**config.mk**
```make
export PLATFORM = asap7
export DESIGN_NAME = exec_sequencer
export DESIGN_NICKNAME = d
export VERILOG_FILES = /design/src/rtl/exec_sequencer_pkg.sv /design/src/rtl/exec_sequencer_instr_fifo.sv /design/src/rtl/exec_sequencer.sv
export SDC_FILE = /design/constraint.sdc
export NUM_CORES = 1
export LEC_CHECK = 0
export BUFFER_PORTS_ARGS = -buffer_cell BUFx2_ASAP7_75t_R
export CAP_MARGIN = 25
export CORE_MARGIN = 1
export CORE_UTILIZATION = 30
export CORNER = WC
export CTS_CLUSTER_SIZE = 40
export DETAILED_ROUTE_END_ITERATION = 12
export GPL_TIMING_DRIVEN = 0
export SLEW_MARGIN = 15
export SYNTH_ARGS = -nofsm -noshare
export SYNTH_HDL_FRONTEND = slang
export SYNTH_HIERARCHICAL = 1
export SYNTH_MINIMUM_KEEP_SIZE = 0
export SYNTH_SLANG_ARGS = --single-unit
```
**constraint.sdc**
```tcl
# times in ps, capacitances in fF
create_clock -name clk12 -period 1070 [get_ports clk12]
set_input_delay 0 -clock clk12 [delete_from_list [all_inputs] [get_ports clk12]]
set_output_delay 0 -clock clk12 [all_outputs]
set_load 3 [all_outputs]
```
**src/rtl/exec_sequencer_pkg.sv**
```systemverilog
// Shared types for the execution sequencer: FSM state encoding and the
// default no-operation instruction (addi x0, x0, 0).
package exec_seq_pkg;

  typedef enum logic [1:0] {
    IDLE    = 2'd0,
    RUN     = 2'd1,
    REPORT  = 2'd2,
    WAIT_TX = 2'd3
  } seq_state_e;

  localparam logic [31:0] NOOP_ADDI = 32'h0000_0013;

endpackage

```
**src/rtl/exec_sequencer_instr_fifo.sv**
```systemverilog
// Instruction buffer: power-of-two synchronous FIFO with extra-MSB pointers.
// Push is accepted only when not full before any same-cycle pop.
module instr_fifo #(
  parameter int INST_W     = 32,
  parameter int FIFO_DEPTH = 4
) (
  input  logic                          clk,
  input  logic                          rst,
  input  logic                          push_i,
  input  logic [INST_W-1:0]             data_i,
  input  logic                          pop_i,
  output logic [INST_W-1:0]             data_o,
  output logic                          full_o,
  output logic                          empty_o,
  output logic [$clog2(FIFO_DEPTH):0]   count_o
);

  localparam int AW = $clog2(FIFO_DEPTH);

  logic [AW:0]        wr_ptr_q, wr_ptr_d;
  logic [AW:0]        rd_ptr_q, rd_ptr_d;
  logic [INST_W-1:0]  mem_q [FIFO_DEPTH];
  logic               push_ok;
  logic               pop_ok;

  // Same index with differing wrap bits means the writer lapped the reader.
  assign full_o  = (wr_ptr_q[AW] != rd_ptr_q[AW]) && (wr_ptr_q[AW-1:0] == rd_ptr_q[AW-1:0]);
  assign empty_o = (wr_ptr_q == rd_ptr_q);
  assign count_o = wr_ptr_q - rd_ptr_q;

  assign push_ok  = push_i && !full_o;
  assign pop_ok   = pop_i && !empty_o;
  assign wr_ptr_d = wr_ptr_q + {{AW{1'b0}}, push_ok};
  assign rd_ptr_d = rd_ptr_q + {{AW{1'b0}}, pop_ok};
  assign data_o   = mem_q[rd_ptr_q[AW-1:0]];

  always_ff @(posedge clk or posedge rst) begin
    if (rst) begin
      wr_ptr_q <= '0;
      rd_ptr_q <= '0;
    end else begin
      wr_ptr_q <= wr_ptr_d;
      rd_ptr_q <= rd_ptr_d;
    end
  end

  always_ff @(posedge clk) begin
    if (push_ok) begin
      mem_q[wr_ptr_q[AW-1:0]] <= data_i;
    end
  end

endmodule

```
**src/rtl/exec_sequencer.sv**
```systemverilog
// Buffers received instructions, gates a clk12/2 processor clock around each
// one and requests a regfile dump per batch. EXEC_SEQ_SEND_EACH_EN: dump after every instruction.
module exec_sequencer
  import exec_seq_pkg::*;
#(
  parameter int                INST_W        = 32,
  parameter int                FIFO_DEPTH    = 4,
  parameter int                RUN_CYCLES    = 10,
  parameter int                INJECT_CYCLES = 3,
  parameter logic [INST_W-1:0] NOOP          = INST_W'(NOOP_ADDI)
) (
  input  logic                        clk12,
  input  logic                        rst,
  input  logic                        inst_in_valid,
  input  logic [INST_W-1:0]           inst_in,
  output logic                        inst_in_ready,
  input  logic                        tx_ready,
  output logic                        clk_proc,
  output logic [INST_W-1:0]           inst_out,
  output logic                        send_regfile,
  output logic                        busy,
  output logic                        overflow,
  output logic [$clog2(FIFO_DEPTH):0] fifo_count
);

  localparam int CW = $clog2(RUN_CYCLES + 1);
`ifdef EXEC_SEQ_SEND_EACH_EN
  localparam bit SEND_EACH = 1'b1;
`else
  localparam bit SEND_EACH = 1'b0;
`endif

  seq_state_e        state_q, state_d;
  logic              div_q;
  logic              run_en_q, run_en_d;
  logic [CW-1:0]     cnt_q, cnt_d;
  logic [INST_W-1:0] cur_inst_q, cur_inst_d;
  logic              tx_low_seen_q, tx_low_seen_d;
  logic              overflow_q;

  logic              fifo_pop;
  logic              fifo_full;
  logic              fifo_empty;
  logic [INST_W-1:0] fifo_data;

  instr_fifo #(
    .INST_W     (INST_W),
    .FIFO_DEPTH (FIFO_DEPTH)
  ) u_fifo (
    .clk     (clk12),
    .rst     (rst),
    .push_i  (inst_in_valid),
    .data_i  (inst_in),
    .pop_i   (fifo_pop),
    .data_o  (fifo_data),
    .full_o  (fifo_full),
    .empty_o (fifo_empty),
    .count_o (fifo_count)
  );

  always_ff @(posedge clk12 or posedge rst) begin
    if (rst) begin
      state_q       <= IDLE;
      div_q         <= 1'b0;
      run_en_q      <= 1'b0;
      cnt_q         <= '0;
      cur_inst_q    <= NOOP;
      tx_low_seen_q <= 1'b0;
      overflow_q    <= 1'b0;
    end else begin
      state_q       <= state_d;
      div_q         <= ~div_q;
      run_en_q      <= run_en_d;
      cnt_q         <= cnt_d;
      cur_inst_q    <= cur_inst_d;
      tx_low_seen_q <= tx_low_seen_d;
      if (inst_in_valid && fifo_full) begin
        overflow_q <= 1'b1;
      end
    end
  end

  // run_en only moves when div is 0 (about to rise), so clk_proc stays high across it.
  always_comb begin
    state_d       = state_q;
    run_en_d      = run_en_q;
    cnt_d         = cnt_q;
    cur_inst_d    = cur_inst_q;
    tx_low_seen_d = tx_low_seen_q;
    fifo_pop      = 1'b0;
    case (state_q)
      IDLE: begin
        if (!fifo_empty && !div_q) begin
          fifo_pop   = 1'b1;
          cur_inst_d = fifo_data;
          cnt_d      = '0;
          run_en_d   = 1'b1;
          state_d    = RUN;
        end
      end
      RUN: begin
        if (cnt_q == CW'(RUN_CYCLES - 1)) begin
          if (SEND_EACH || fifo_empty) begin
            run_en_d = 1'b0;
            state_d  = REPORT;
          end else begin
            fifo_pop   = 1'b1;
            cur_inst_d = fifo_data;
            cnt_d      = '0;
          end
        end else begin
          cnt_d = cnt_q + 1'b1;
        end
      end
      REPORT: begin
        tx_low_seen_d = 1'b0;
        state_d       = WAIT_TX;
      end
      WAIT_TX: begin
        if (!tx_ready) begin
          tx_low_seen_d = 1'b1;
        end else if (tx_low_seen_q) begin
          tx_low_seen_d = 1'b0;
          state_d       = IDLE;
        end
      end
      default: state_d = IDLE;
    endcase
  end

  always_comb begin
    clk_proc     = run_en_q ? div_q : 1'b1;
    inst_out     = NOOP;
    if ((state_q == RUN) && (cnt_q < CW'(INJECT_CYCLES))) begin
      inst_out = cur_inst_q;
    end
    send_regfile = (state_q == REPORT);
    busy         = (state_q != IDLE) || !fifo_empty;
  end

  assign inst_in_ready = !fifo_full;
  assign overflow      = overflow_q;

endmodule

```
### Word-level counts from Yosys, hierarchy flattened

Memories as Yosys holds them, arrays and structs flattened.
Index checks and enable logic that the tools add are counted.

| storage, ports and cells | value |
|---|---|
| register bits | 48 |
| bits in writable memories | 128 |
| bits of input ports | 36 |
| output and inout port bits | 40 |
| logic and storage cells | 76 |
| memories | 1 |

Memories:

| memory | depth | width | rd ports | clocked after memory_dff | write ports | RTL line | RTL |
|---|---|---|---|---|---|---|---|
| u_fifo.mem_q | 4 | 32 | 1 | 0 | 1 | exec_sequencer_instr_fifo.sv:22 | `logic [INST_W-1:0] mem_q [FIFO_DEPTH];` |

| cells by class | value |
|---|---|
| add/subtract/negate cells | 4 |
| order comparisons | 1 |
| eq/ne operators | 14 |
| muxes and demuxes | 28 |
| bitwise operators | 1 |
| reduce and logical (&&, ||, !) cells | 18 |

Operators by type and width:

| cell | count |
|---|---|
| 32-bit 2-to-1 mux | 4 |
| 32-bit one-hot mux with 2 select lines | 1 |
| 4-bit 2-to-1 mux | 3 |
| 1-bit 2-to-1 mux | 10 |
| 2-bit 2-to-1 mux | 5 |
| 2-bit inequality test, second input constant | 5 |
| 2-bit one-hot mux with 4 select lines | 1 |
| 4-bit one-hot mux with 2 select lines | 1 |
| 4-bit AND reduction | 2 |
| 3-bit by 1-bit adder with 3-bit output | 2 |
| 1-bit logical AND | 6 |
| 1-bit one-hot mux with 2 select lines | 3 |
| 2-bit nonzero test | 3 |
| 5-bit AND reduction | 1 |
| 4-bit by 1-bit adder with 4-bit output, second input constant | 1 |
| 2-bit equality test, second input constant | 2 |
| 4-bit equality test, second input constant | 1 |
| 4-bit by 2-bit < comparator with 1-bit output, second input constant | 1 |
| 3-bit equality test | 1 |
| 1-bit logical NOT | 3 |
| 3-bit inequality test, second input constant | 1 |
| 3-bit AND reduction | 1 |
| 3-bit subtractor | 1 |
| 2-bit by 1-bit equality test with 1-bit output, second input constant | 1 |
| 6 further kinds | 6 |

### Depth between registers and ports, before layout

| depth | value |
|---|---|
| word-level depth | 7 |
| depth in mapped cells | 12 |
| gate-level depth less buffers | 9 |

### Modules after synthesis

The synthesis kept the hierarchy.

By module, submodules not included:

| module | times used | cells each | area an instance (um2) | sequential area each (um2) |
|---|---|---|---|---|
| instr_fifo | 1 | 689 | 92.248 | 39.599 |
| exec_sequencer | 1 | 241 | 33.665 | 15.921 |

### Worst setup path before layout

No wires, ideal clock.

| timing path | value |
|---|---|
| path type | register -> register |
| start point | register u_fifo.rd_ptr_q[1] |
| end point | register u_fifo.rd_ptr_q[1] |
| setup time | 34.2 ps |
| arrival time | 541.6 ps |
| required time | 1035.8 ps |
| path slack | 494.2 ps |
| cell stages (with the launch flop) | 13 |
| path buffers | 3 |
| period minus slack after synthesis | 575.8 ps |
| path through | DFFASRHQNx1 > BUFx6f > XOR2x2 > OR3x1 > INVx1 > INVx1 > OA211x2 > BUFx6f > NAND2x2 > BUFx6f > INVx1 > AND3x1 > XNOR2x2 |

| on the way | value |
|---|---|
| longest elaborated chain between the ends | 7 |
| elaborated cells between the ends (all ways) | 9 |
| classes of those cells | 1 x add/sub; 1 x eq/ne; 4 x mux; 3 x reduce/logical |

RTL lines:

| element | RTL line | RTL |
|---|---|---|
| start, declared | exec_sequencer_instr_fifo.sv:21 | `logic [AW:0] rd_ptr_q, rd_ptr_d;` |
| start signal, assigned | exec_sequencer_instr_fifo.sv:43 | `rd_ptr_q <= rd_ptr_d;` |
| 3-bit equality test (*) | exec_sequencer_instr_fifo.sv:28 | `assign empty_o = (wr_ptr_q == rd_ptr_q);` |
| via fifo_empty | exec_sequencer.sv:43 | `logic fifo_empty;` |
| 1-bit logical NOT | exec_sequencer.sv:93 | `if (!fifo_empty && !div_q) begin` |
| 1-bit logical AND | exec_sequencer.sv:93 |  |
| 1-bit 2-to-1 mux | exec_sequencer.sv:93 |  |
| 1-bit one-hot mux with 2 select lines (*) | exec_sequencer.sv:91 | `case (state_q)` |
| via fifo_pop | exec_sequencer.sv:41 | `logic fifo_pop;` |
| 1-bit logical AND (*) | exec_sequencer_instr_fifo.sv:32 | `assign pop_ok = pop_i && !empty_o;` |
| 3-bit by 1-bit adder with 3-bit output (*) | exec_sequencer_instr_fifo.sv:34 | `assign rd_ptr_d = rd_ptr_q + {{AW{1'b0}}, pop_ok};` |
| via u_fifo.rd_ptr_d[1] | exec_sequencer_instr_fifo.sv:21 |  |

Mark *: on every way through the listed nets, which the timed path passes. The rest lies on a longest branch.
A chain may end at the register's enable or synchronous reset.

### Final worst setup path

Ends and elaborated chain as after synthesis.

==> metrics.md <==
| Metric | Value |
|---|---|
| Max Cap Viol | `0` |
| Largest cells by area after synthesis | `DFFHQNx1, DFFASRHQNx1, OAI22x1` |
| Minimum clock period | `650.9 ps` |
| Total global routing overflow | `0` |
| Synthesized flop and latch total | `176` |
| Placer congestion estimate | `0.5521` |
| Critical Path Source | `u_fifo/rd_ptr_q[1]$_DFF_PP0_` |
| Layout cell share with drive strength beyond 1 | `44.17%` |
| Final hold viol count | `0` |
| Critical setup path kind | `flip-flop to flip-flop` |
| Min-delay src | `tx_ready` |
| DIE AREA | `505.6 um2` |
| Worst reg2reg setup slack | `419 ps` |
| Pin count of the biggest net entering global routing | `21` |
| Peak VDD IR | `2152 uV` |
| Clock insertion delay at the later pin of the skew report | `128 ps` |
| Startpoint types | `flip-flop` |
| Final Slew Violations | `0` |
| Worst Path Max Fanout | `10` |
| Drt via density | `6.612` |
| N_diodes | `0` |
| M2 WL | `1304 um` |
| IO Count | `76` |
| PD cells | `6926 mW/mm2` |
| Pre-Repair DR Iteration Count | `4` |
| DP Worst Slack | `430.3 ps` |
| Vias in the first global route | `8,790` |
| Cell leakage power | `1732 nW` |
| Post-DP HPWL | `2094 um` |
| WP data required | `1171 ps` |
| Yosys top cell area share | `29.64%` |
| Hold depth | `8` |
| Chip width | `22.49 um` |
| Syn. warnings | `33` |
| Initial Utilization | `30.46%` |
| CTS tree | `built` |
| Initial DRC count | `182` |
| Worst-path clk slew | `26 ps` |
| H-tree level count | `4` |
| Tot GR Track Use | `7.272%` |
| Final setup TNS | `0 ps` |
| Clock root cell | `BUFx4` |
| Hold crit path type | `input port to flip-flop` |
| Routed Antenna Nets | `0` |
| Clock tree buffer depth | `2` |
| # port buffers | `75` |
| Num rows | `75` |
| Outcome | `completed` |
| Fmax | `1.536 GHz` |
| Post_cts resized | `0` |
| M3 wire len | `1436 um` |
| # fillers | `2,069` |
| First-pass GRT wire length | `4634 um` |
| Final setup viols | `0` |
| RSZ-0062 raised after global routing | `no` |
| Cell taking the most area after synthesis | `DFFHQNx1` |
| Worst Slack Setup Final | `419.1 ps` |
| Residual DRC | `0` |
| Uppermost layer routed | `M5` |
| Vias | `9,330` |
| WP data arrival | `752 ps` |
| TritonCTS buffer count | `17` |
| Hold Slack | `8.758 ps` |
| Wire per inst | `2.121 um` |
| Worst slew pin tran | `113.8 ps` |
| M4 wire length | `204 um` |
| FF-to-FF Start | `u_fifo/rd_ptr_q[1]$_DFF_PP0_` |
| CP endpoint kind | `flip-flop` |
| Period utilisation layout | `60.84%` |
| Syn Area/Cell | `0.1354 um2` |
| Post-CTS setup buffer count | `0` |
| Final nets | `1,285` |
| Seq/Total Area, Yosys | `44.09%` |
| Post-synthesis cell count | `930` |
| Core ar. | `413.3 um2` |
| TritonCTS Sinks | `176` |
| Unique cell type count in the Yosys netlist | `39` |
| Worst reg2reg path depth | `12` |
| Area Growth Syn to Fin | `25.07%` |
| Mapped Area | `125.9 um2` |
| Routed WL | `2993 um` |
| Die Span Y | `22.49 um` |
| Setup Skew | `8.474 ps` |
| Slew headroom | `64.45%` |
through the flow:
| stage | util (%) | cells | total power [mW] | cell area [um2] |
|---|---|---|---|---|
| 4_1_cts | 38.10 | 1411 | 1.094 | 157.5 |
| 5_1_grt | 38.10 | 1411 | 1.133 | 157.5 |
| 6_report | 38.10 | 1411 | 1.091 | 157.5 |
| 2_1_floorplan | - | 976 | 0.8246 | 127.9 |
| 3_3_place_gp | 33.33 | 1201 | 0.9205 | 137.8 |
| 3_5_place_dp | 33.48 | 1203 | 0.9236 | 138.4 |
routing by layer:
layer,vias to the layer above,GRT usage (%)
M7,-,0
M6,0,0
M5,0,1.428
M4,55,1.805
M3,428,14.52
M2,5155,17.63
M1,3692,-
cell families (layout without fill, tap and decap cells):
group	after synthesis	in the layout	synth area share (%)
compound gates	307	307	27.69
buf+inv	260	545	14.24
flops	176	176	44.09
simple gates	174	174	12.47
xor+xnor	10	10	1.274
other cells	2	48	0.06948
fa+ha+maj	1	1	0.1621
critical path, stage by stage (launching register included):
cell         delay [ps]
DFFASRHQNx1         110
BUFx6f               44
XOR2x2               42
OR3x1                71
INVx1                43
INVx1                23
OA211x2              60
BUFx6f               34
NAND2x2              31
BUFx6f               42
INVx1                32
AND3x1               42
XNOR2x2              47
repair_timing:
| item | in CTS | in global routing |
|---|---|---|
| hold endpoints to repair | 182 | 0 |
| setup endpoints to repair | 0 | 0 |
| hold buffers | 176 | 0 |
placed cells by master, fill, tap and decap left out, types with 36 or more instances in the layout:
cell,count
INVx1,114
AO21x1,69
TIEHIx1,48
DFFHQNx1,128
OA21x2,65
NAND2x1,103
OAI22x1,65
NOR2x1,36
DFFASRHQNx1,48
AO32x1,64
BUFx2,364
OA211x2,36
sequential cells by signal, summed over array words and instances, names as in the netlist:
signal and count:
cnt_q 4, state_q 2, cur_inst_q 32, tx_low_seen_q 1
u_fifo/wr_ptr_q 3, div_q 1, u_fifo/mem_q 128, run_en_q 1
u_fifo/rd_ptr_q 3, overflow 1
power by group:
group | internal, mW | leakage (nW) | switching (mW)
clock network | 0.0859 | 124 | 0.0603
logic | 0.310 | 1100 | 0.294
registers | 0.294 | 508 | 0.0455
total | 0.690 | 1730 | 0.399
layout make-up:
class                      count  area [um2]  area share (%)
sequential                   176       55.52           35.26
multi-input combinational    492       52.37           33.26
timing repair buffer         253       18.88           11.99
buffer                       142       12.68           8.055
clock buffer                  25       5.395           3.426
inverter                     118       5.278           3.352
tap                          150       4.374           2.778
tie                           48       2.100           1.333
clock inverter                 7      0.8748          0.5555
final timing paths:
kind	to
setup / recovery	u_fifo/rd_ptr_q[1]$_DFF_PP0_
hold / removal	state_q[0]$_DFFE_PP0P_
setup reg to reg	u_fifo/rd_ptr_q[1]$_DFF_PP0_
hold reg to reg	u_fifo/mem_q[0][6]$_DFFE_PP_
max in group asynchronous	cur_inst_q[4]$_DFFE_PP1P_
min in group asynchronous	u_fifo/wr_ptr_q[2]$_DFF_PP0_
synthesized netlist by cell type:
cell	count
DFFHQNx1	128
INVx1	115
BUFx2	112
NAND2x1	103
AO21x1	69
OA21x2	65
OAI22x1	65
AO32x1	64
DFFASRHQNx1	48
NOR2x1	36
OA211x2	36
BUFx3	10
BUFx6f	10
AND3x1	9
BUFx12f	7
XNOR2x2	7
OR3x1	6
AOI21x1	5
OR2x2	5
AND2x2	4
XOR2x2	3
AND4x1	2
BUFx4f	2
OAI21x1	2
OR5x1	2
TIEHIx1	2
AND2x4	1
AND4x2	1
AO211x2	1
BUFx5	1
FAx1	1
INVx2	1
INVx3	1
INVx4	1
NAND2x2	1
NAND3x1	1
NOR3x1	1
OR2x6	1
OR3x2	1
No activity file was read; power rests on OpenSTA's default activity.
